[src/rtl/sense_capture_ctrl.sv]
// Read-timing sequencer for the column sense path: precharge -> wordline -> sense,
// then captures the sense-amp word into a valid/ready output buffer.
//
// state  | meaning
// -------+-----------------------------------------------------------
// IDLE   | bitlines precharged, waiting for an accepted read
// PRECH  | bitline precharge before wordline, PRE_CYCLES long
// WL     | wordline asserted, bitlines developing, WL_CYCLES long
// SENSE  | wordline + sense amps on, SETTLE_CYCLES long, capture at end
module sense_capture_ctrl #(
   parameter int COLS          = 16,
   parameter int PRE_CYCLES    = 2,
   parameter int WL_CYCLES     = 3,
   parameter int SETTLE_CYCLES = 1
) (
   input  logic            clk,
   input  logic            rst_n,
   input  logic            rd_req,
   output logic            rd_ack,
   output logic            pre_en,
   output logic            wl_en,
   output logic            sa_en,
   input  logic [COLS-1:0] preout,
   output logic [COLS-1:0] rd_data,
   output logic            rd_valid,
   input  logic            rd_ready
);

   localparam int MAX_AB = (PRE_CYCLES > WL_CYCLES) ? PRE_CYCLES : WL_CYCLES;
   localparam int MAX_P  = (MAX_AB > SETTLE_CYCLES) ? MAX_AB : SETTLE_CYCLES;
   localparam int CW     = $clog2(MAX_P + 1);

   localparam logic [CW-1:0] PRE_LD    = CW'(PRE_CYCLES - 1);
   localparam logic [CW-1:0] WL_LD     = CW'(WL_CYCLES - 1);
   localparam logic [CW-1:0] SETTLE_LD = CW'(SETTLE_CYCLES - 1);

   localparam logic [1:0] S_IDLE  = 2'd0;
   localparam logic [1:0] S_PRECH = 2'd1;
   localparam logic [1:0] S_WL    = 2'd2;
   localparam logic [1:0] S_SENSE = 2'd3;

   logic [1:0]    state;
   logic [CW-1:0] cnt;
   logic          cnt_zero;
   logic          buf_free;
   logic          capture;

   assign cnt_zero = (cnt == '0);
   assign buf_free = !rd_valid || rd_ready;
   assign rd_ack   = rd_req && (state == S_IDLE) && buf_free;
   assign capture  = (state == S_SENSE) && cnt_zero;

   // Decoded from registered state so the async reset kills wl_en/sa_en at once.
   assign pre_en = (state == S_IDLE) || (state == S_PRECH);
   assign wl_en  = (state == S_WL) || (state == S_SENSE);
   assign sa_en  = (state == S_SENSE);

   always_ff @(posedge clk or negedge rst_n) begin
      if (!rst_n) begin
         state <= S_IDLE;
         cnt   <= '0;
      end else begin
         case (state)
            S_IDLE: begin
               if (rd_ack) begin
                  state <= S_PRECH;
                  cnt   <= PRE_LD;
               end
            end
            S_PRECH: begin
               if (cnt_zero) begin
                  state <= S_WL;
                  cnt   <= WL_LD;
               end else begin
                  cnt <= cnt - 1'b1;
               end
            end
            S_WL: begin
               if (cnt_zero) begin
                  state <= S_SENSE;
                  cnt   <= SETTLE_LD;
               end else begin
                  cnt <= cnt - 1'b1;
               end
            end
            default: begin
               if (cnt_zero) begin
                  state <= S_IDLE;
               end else begin
                  cnt <= cnt - 1'b1;
               end
            end
         endcase
      end
   end

   // A capture on the same edge as a drain wins: the buffer refills with the new word.
   always_ff @(posedge clk or negedge rst_n) begin
      if (!rst_n) begin
         rd_valid <= 1'b0;
         rd_data  <= '0;
      end else if (capture) begin
         rd_valid <= 1'b1;
         rd_data  <= preout;
      end else if (rd_ready) begin
         rd_valid <= 1'b0;
      end
   end

endmodule

[config.mk]
export PLATFORM = asap7
export DESIGN_NAME = sense_capture_ctrl
export DESIGN_NICKNAME = d
export VERILOG_FILES = /design/src/rtl/sense_capture_ctrl.sv
export SDC_FILE = /design/constraint.sdc
export NUM_CORES = 1
export LEC_CHECK = 0
export BUFFER_PORTS_ARGS = -buffer_cell BUFx2_ASAP7_75t_R
export CAP_MARGIN = 10
export CORE_ASPECT_RATIO = 1.4
export CORE_UTILIZATION = 45
export CORNER = BC
export CTS_BUF_LIST = BUFx8_ASAP7_75t_R
export DETAILED_ROUTE_END_ITERATION = 10
export PLACE_DENSITY = 0.74
export SLEW_MARGIN = 20
export SYNTH_ARGS = -nofsm -noshare
export SYNTH_HDL_FRONTEND = slang
export SYNTH_SLANG_ARGS = --single-unit
[constraint.sdc]
# times in ps, capacitances in fF
create_clock -name clk -period 230 [get_ports clk]
set_clock_uncertainty 20 [all_clocks]
set_input_delay 0 -clock clk [delete_from_list [all_inputs] [get_ports clk]]
set_output_delay 0 -clock clk [all_outputs]
set_load 5 [all_outputs]
==> impl_metrics.toml, run 1 <==
[clocking]
clk_latency_ps = 34
clkTransAtPathRegs_ps = 12
postCtsSetupBuffers = 0
clockRootBuffer = "BUFx8"
cts_sinks = 21
cts_buffers = 3
clockBufferDepth = 2
cts_max_level = 1
cts_tree = "built"

[die]
io_pins = 41
core-area_um2 = 30.8
rows = 24
die_h_um = 8.69
dieArea_um2 = 58.9
die_w_um = 6.78
start_util_pct = 46.7

[routing]
wl_um = 354
routedWlPerCell_um = 1.33
dr_wl_m3_um = 184
m4_length_um = 37
vias = 1385
detail-route-antenna-nets = 0
drc_errors = 0
first_pass_iters = 2
vias_per_cell = 5.19
drt_iter0_markers = 23
wl_m2_um = 102

[grt]
first_global_vias = 1422
gr-total-overflow = 0
grt_pass1_wl_um = 607
grt_use_total_pct = 8.09
grt_max_degree = 22

[placed_design]
placed_cells = 202
port_buffers = 40
place.gp.congestion = 0.486
dpl.hpwl_um = 219

[layout]
mostFrequentLayoutCells = "BUFx2 (101), INVx1 (21), DFFASRHQNx1 (21), TIEHIx1 (21), AND3x1 (17)"
finalNetCount = 240
fin_util_pct = 78.5
final_layout_size_suffix_gt1_share_pct = 55.7
fill_cells = 161
area_growth_pct = 68.0
final_common_cell = "BUFx2"
diodes = 0
stdcell_count = 267

[outcome]
violations = "negative hold slack"
status = "finished with violations"

[sta]
tns_ps = 0
hold_viol = 1
rsz0062_at_grt = "no"
fin_crit_sh_pct = 84.7
fmax_mhz = 5140
slew_headroom_pct = 79.4
hold_ws_ps = -0.117
setup_viol_count_final = 0
period_minus_slack_ps = 195
tightest_slew_ps = 66.0
slew_violations = 0

[yosys]
synth.top_cell.area_share_pct = 55.3
ys_types = 19
synthesis.area_um2 = 14.4
yosys.area.top_type = "DFFASRHQNx1"
synth_area_per_cell_um2 = 0.148
ys_ff_latch = 21
ys_seq_area_share_pct = 55.3
syn_inst = 97
yosys-top-cells-area = "DFFASRHQNx1 (55%), AND3x1 (10%), AO21x1 (6.1%), INVx1 (6.1%), AO21x2 (5.7%)"
yosys_warnings = 1

[worst_setup_path]
endpoint_kind = "register"
crit_fanout = 19
startpoint_type = "register"
critPathArrivalTime_ps = 197
path_class = "register to register"
crit_required_ps = 232

[pwr]
irDropWorstVdd_v = 0.0159
power-per-cell-area_mw_per_mm2 = 38400
p_leak_nw = 11.3

[run]
cap_violations = 0

[min_path]
min-delay-path-class = "primary input to asynchronous set/reset pin"
==> state kept, by name, summed over array words and instances (netlist names) <==
signal	count
state	2
cnt	2
rd_valid	1
rd_data	16
==> what timing repair did <==
| item | 4_1_cts | 5_1_grt |
|---|---|---|
| hold buffers | 61 | 0 |
| hold endpoints to repair | 41 | 0 |
| resized for setup | 0 | 0 |
==> logic make-up after synthesis <==
| logic type | share of synthesized area [%] |
|---|---|
| AOI/OAI and AO/OA | 18.2 |
| and+or+nand+nor | 16.5 |
| buffers and inverters | 9.63 |
| DFF | 55.3 |
| other | 0.304 |
==> cells in the mapped netlist <==
cell type and instances:
BUFx6f 3, BUFx2 1, OR3x2 1, AND3x1 17, DFFASRHQNx1 21, OA21x2 4
NOR2x1 1, NAND2x2 1, AND2x4 1, AND2x2 1, AOI21x1 1, NAND2x1 2
AO21x1 10, OAI21x1 2, AO21x2 8, TIEHIx1 1, NOR2x2 1, INVx1 20
AOI211x1 1
==> worst max-delay path, cell delays in order, from the launching register on <==
cell	delay [ps]
DFFASRHQNx1	56
AND2x4	30
NAND2x2	33
OA21x2	23
BUFx2	13
==> metrics by stage <==
step / cell area, um^2 / power, W / setup slack [ps]
floorplan: 15.3 / 0.000681 / 39.7
global placement: 19.2 / 0.000760 / 57.1
detailed placement: 19.2 / 0.000767 / 55.1
CTS: 24.2 / 0.000923 / 41.6
global route: 24.2 / 0.000955 / 31.0
finish: 24.2 / 0.000927 / 35.3
==> layout make-up <==
class / instances / area (um^2) / area share, %
Sequential cell: 21 / 7.96 / 32.9
Tie cell: 21 / 0.919 / 3.80
Timing Repair Buffer: 102 / 7.45 / 30.8
Tap cell: 48 / 1.40 / 5.79
Multi-Input combinational cell: 51 / 5.00 / 20.7
Clock inverter: 1 / 0.0437 / 0.181
Clock buffer: 3 / 0.525 / 2.17
Inverter: 20 / 0.875 / 3.62
==> worst paths after layout <==
path / slack, ps / startpoint / depth (start not counted) / to
min: -0.1 / rst_n / 5 / rd_valid
max in group asynchronous: 176 / rst_n / 5 / rd_data[4]
min in group clk: 2 / preout[11] / 6 / rd_data[11]
max reg2reg: 35 / cnt[0] / 4 / rd_data[7]
max: 35 / cnt[0] / 4 / rd_data[7]
min reg2reg: 26 / cnt[1] / 1 / cnt[1]
==> power by group <==
part / total, W / internal [W] / leakage, nW / switching, W
Combinational: 0.000546 / 0.000243 / 8.42 / 0.000303
Sequential: 0.000278 / 0.000233 / 2.40 / 0.0000449
Clock: 0.000103 / 0.0000603 / 0.473 / 0.0000430
Total: 0.000927 / 0.000536 / 11.3 / 0.000391
==> layer usage <==
layer	up-vias	GRT usage, %	share of wire, %
M7	-	0	0
M6	0	0	0
M5	0	4.51	8.2
M4	30	3.00	10
M3	91	16.4	52
M2	731	15.7	29
M1	533	-	-
(Power assumes the default switching activity.)
==> run 2, diff against run 1 <==
==> constraint.sdc (replaced) <==
# times in ps, capacitances in fF
create_clock -name clk -period 190 [get_ports clk]
set_clock_uncertainty 20 [all_clocks]
set_input_delay 0 -clock clk [delete_from_list [all_inputs] [get_ports clk]]
set_output_delay 0 -clock clk [all_outputs]
set_load 5 [all_outputs]
==> impl_metrics.toml, run 2 (same netlist as run 1, synthesis figures left out) <==
[clocking]
cts_tree = "built"
cts_resized = 0
cts_max_level = 1
clockRootBuffer = "BUFx8"
clkTransAtPathRegs_ps = 13
cts_sinks = 21
clk_latency_ps = 35
clockBufferDepth = 2
cts_buffers = 3

[grt]
first_global_vias = 1361
grt_pass1_wl_um = 564
gr-total-overflow = 0
grt_max_degree = 22
grt_use_total_pct = 7.59

[layout]
diodes = 0
final_layout_size_suffix_gt1_share_pct = 57.3
fill_cells = 145
finalNetCount = 246
final_common_cell = "BUFx2"
area_growth_pct = 72.2
mostFrequentLayoutCells = "BUFx2 (102), DFFASRHQNx1 (21), TIEHIx1 (21)"
top_regs = "rd_data: 16 flops, cnt: 2 flops, state: 2 flops"
largest_reg_flops = 16
fin_util_pct = 80.5
post-route-cell-area_um2 = 24.8
top_register = "rd_data"

[sta]
setup_viol_count_final = 0
slew_headroom_pct = 79.2
fin_crit_sh_pct = 94.7
tightest_slew_ps = 66.7
tns_ps = 0
fmax_mhz = 5560
period_minus_slack_ps = 180
rsz0062_at_grt = "no"
slew_violations = 0
hold_viol = 0

[placed_design]
place.gp.congestion = 0.509
dpl.hpwl_um = 214
port_buffers = 40
placed_area_um2 = 19.3

[worst_setup_path]
crit_fanout = 19
startpoint_type = "register"
critPathMaxStageDelay_ps = 53
crit_buf_inv = 1
endpoint_kind = "register"
path_class = "register to register"
critPathArrivalTime_ps = 182
cp_slowest_cell = "DFFASRHQNx1"
cp_top_family = "flip-flops"
crit_required_ps = 192
cp_cell_sequence = "AND2x4, NAND2x2, BUFx6f, AO21x2"

[die]
rows = 24
dieArea_um2 = 58.9
die_w_um = 6.78
core-area_um2 = 30.8
die_h_um = 8.69
start_util_pct = 46.7
io_pins = 41

[min_path]
min-delay-path-class = "primary input to register"

[routing]
drt_iter0_markers = 27
routedWlPerCell_um = 1.28
wl_m2_um = 111
vias = 1370
drc_errors = 0
vias_per_cell = 5.02
wl_um = 349
first_pass_iters = 2
detail-route-antenna-nets = 0
dr_wl_m3_um = 186
m4_length_um = 36

[pwr]
power-per-cell-area_mw_per_mm2 = 46900
power_w = 0.00116
p_leak_nw = 12.0
irDropWorstVdd_v = 0.0145

[run]
cap_violations = 0

[outcome]
status = "completed"
[run 2: changes by cell type in the layout (fill, tap and decap cells not counted), sizes merged]
| cell | delta |
|---|---|
| BUF | +6 |
[run 2: through the flow]
step           setup slack (ps)  instances  hold slack [ps]
4_1_cts                    3.58        270             1.36
2_1_floorplan              1.61        117            -36.9
3_3_place_gp               18.8        204            -11.0
3_5_place_dp               16.5        204            -10.9
5_1_grt                    7.66        273             2.52
6_report                   10.1        273             1.92
[run 2: routing by layer]
metal	part of all wire [%]	up-vias	track usage, %
M1	-	545	-
M2	32	709	14.2
M3	53	91	16.4
M4	10	25	3.15
M5	4.3	0	2.96
M6	0	0	0
M7	0	-	0
[run 2: cell type report]
type	instances	area, um^2	area share, %
tie	21	0.919	3.71
timing repair buffer	108	8.02	32.4
clock inverter	1	0.0875	0.353
sequential	21	7.96	32.1
clock buffer	3	0.525	2.12
tap	48	1.40	5.65
multi-input combinational	51	5.00	20.2
inverter	20	0.875	3.53
[run 2: worst min-delay path: stages]
cell and delay, ps:
BUFx2 11, BUFx2 12, BUFx2 12, AND3x1 10
BUFx2 12, AO21x1 12
[run 2: path summary, 6_finish.rpt]
kind | start | to | slack [ps] | cells past startpoint
setup reg to reg | cnt[1] | rd_data[5] | 10 | 4
hold / removal | preout[15] | rd_data[15] | 2 | 6
min in group asynchronous | rst_n | rd_data[11] | 11 | 6
setup / recovery | cnt[1] | rd_data[5] | 10 | 4
hold reg to reg | cnt[1] | cnt[1] | 26 | 1
max in group asynchronous | rst_n | rd_data[0] | 125 | 6
[run 2: what timing repair did]
| action | in CTS | in global routing |
|---|---|---|
| setup buffers | 0 | 3 |
| hold endpoints to repair | 41 | 0 |
| hold buffers | 62 | 0 |
| setup endpoints to repair | 0 | 1 |
[run 2: where the power goes]
| group | internal (W) | total, W | switching, W |
|---|---|---|---|
| registers | 0.000282 | 0.000321 | 0.0000390 |
| clock network | 0.0000750 | 0.000134 | 0.0000587 |
| logic | 0.000321 | 0.000707 | 0.000386 |
==> run 3, diff against run 2 <==
--- a/config.mk
+++ b/config.mk
@@ -5,14 +5,13 @@
 export SDC_FILE = /design/constraint.sdc
 export NUM_CORES = 1
 export LEC_CHECK = 0
-export BUFFER_PORTS_ARGS = -buffer_cell BUFx2_ASAP7_75t_R
 export CAP_MARGIN = 10
 export CORE_ASPECT_RATIO = 1.4
 export CORE_UTILIZATION = 45
 export CORNER = BC
 export CTS_BUF_LIST = BUFx8_ASAP7_75t_R
 export DETAILED_ROUTE_END_ITERATION = 10
-export PLACE_DENSITY = 0.74
+export DONT_BUFFER_PORTS = 1
 export SLEW_MARGIN = 20
 export SYNTH_ARGS = -nofsm -noshare
 export SYNTH_HDL_FRONTEND = slang
==> impl_metrics.toml, run 3 (same netlist as run 1, synthesis figures left out) <==
[outcome]
status = "completed"

[grt]
grt_max_degree = 22
first_global_vias = 1337
gr-total-overflow = 0
grt_use_total_pct = 8.08
grt_pass1_wl_um = 589

[routing]
wl_m2_um = 97
top_layer = "M5"
first_pass_iters = 4
detail-route-antenna-nets = 0
routedWlPerCell_um = 1.42
drc_errors = 0
dr_wl_m3_um = 189
vias = 1315
drt_iter0_markers = 29
wl_um = 361
m4_length_um = 45
vias_per_cell = 5.18

[worst_setup_path]
startpoint_type = "register"
r2r_end = "rd_data[4]"
crit_path_frequent_cell = "BUFx2"
crit_required_ps = 191
crit_buf_inv = 3
cp_cell_sequence = "NOR2x2, BUFx6f, AND3x1, BUFx2, AO21x2, BUFx2"
critPathArrivalTime_ps = 188
crit_fanout = 10
worstSetupStartpoint = "state[1]"
endpoint_kind = "register"
path_class = "register to register"
ff2ff_path_depth = 6
cp_top_family = "flip-flops"
critPathMaxStageDelay_ps = 50
cp_slowest_cell = "DFFASRHQNx1"
rr_startpoint = "state[1]"
rrSetupSlack_ps = 3

[sta]
slew_headroom_pct = 79.1
fin_crit_sh_pct = 98.5
hold_ws_ps = 1.92
fmax_mhz = 5340
hold_viol = 0
tightest_slew_ps = 66.9
period_minus_slack_ps = 187
rsz0062_at_grt = "yes"
slew_violations = 0
setup_viol_count_final = 0

[clocking]
clockRootBuffer = "BUFx8"
cts_sinks = 21
clkTransAtPathRegs_ps = 13
clk_latency_ps = 34
cts_max_level = 1
cts_tree = "built"
cts_buffers = 3
clockBufferDepth = 2

[min_path]
hold_start = "preout[3]"
hold_end = "rd_data[3]"
hold_depth = 6
min-delay-path-class = "primary input to register"

[pwr]
p_leak_nw = 11.1
power-per-cell-area_mw_per_mm2 = 50000
irDropWorstVdd_v = 0.0166

[layout]
final_common_cell = "BUFx2"
top_regs = "rd_data: 16 flops, cnt: 2 flops, state: 2 flops"
final_layout_size_suffix_gt1_share_pct = 53.4
diodes = 0
stdcell_count = 254
mostFrequentLayoutCells = "BUFx2 (81), DFFASRHQNx1 (21), TIEHIx1 (21)"
largest_reg_flops = 16
area_growth_pct = 62.8
finalNetCount = 227
fin_util_pct = 76.1
top_register = "rd_data"

[die]
start_util_pct = 46.7
die_h_um = 8.69
core-area_um2 = 30.8
dieArea_um2 = 58.9
io_pins = 41
rows = 24
die_w_um = 6.78

[placed_design]
port_buffers = 0
place.gp.congestion = 0.531
dpl.hpwl_um = 204
placed_cells = 166

[run]
cap_violations = 0
## run 3: changes by cell type in the layout (fill, tap and decap cells not counted)
cell	previous run	this run
INVx2	0	1
AND2x4	1	0
INVx4	1	0
BUFx3	5	7
AND2x6	0	1
BUFx2	102	81
## run 3: worst max-delay path by stage
stage,slack (ps),endpoint,depth (start not counted)
CTS,3,rd_data[2],4
detailed placement,16,rd_data[1],3
global placement,18,rd_data[4],3
floorplan,2,rd_data[0],4
global route,-0.7,rd_data[0],4
finish,3,rd_data[4],6
## run 3: per-stage QoR
step	setup TNS, ps	power, W	cell area [um^2]	worst slack (ps)
after floorplan	0	0.000825	15.3	1.61
after global placement	0	0.000856	16.7	18.1
after detailed placement	0	0.000862	16.7	16.2
after CTS	0	0.00115	23.2	2.65
after global routing	-3.38	0.00121	23.4	-0.719
final	0	0.00117	23.4	2.79
## run 3: timing repair
| action | in CTS | in global routing |
|---|---|---|
| hold buffers | 82 | 1 |
| resized for setup | 0 | 3 |
| setup endpoints to repair | 0 | 16 |
| hold endpoints to repair | 41 | 1 |
| setup buffers | 0 | 1 |
## run 3: cell type report
class	count	area [um^2]
sequential	21	7.96
fill	161	7.36
timing repair buffer	89	6.66
multi-input combinational	51	5.03
tap	48	1.40
tie	21	0.919
inverter	20	0.875
clock buffer	3	0.525
clock inverter	1	0.0583
## run 3: tightest hold or removal path: stages
cell and delay (ps):
BUFx2 10, BUFx2 12, AND3x1 10, BUFx3 11, AO21x2 13, BUFx3 11
## run 3: power by group
| group | switching, W | internal (W) | total [W] |
|---|---|---|---|
| Clock | 0.0000563 | 0.0000735 | 0.000130 |
| Sequential | 0.0000384 | 0.000282 | 0.000320 |
| Combinational | 0.000392 | 0.000329 | 0.000722 |
| Total | 0.000487 | 0.000685 | 0.00117 |
## run 3: layer usage
layer / track usage (%) / vias to the layer above
M1: - / 507
M2: 14.9 / 669
M3: 16.6 / 109
M4: 3.82 / 30
M5: 4.15 / 0
M6: 0 / 0
M7: 0 / -
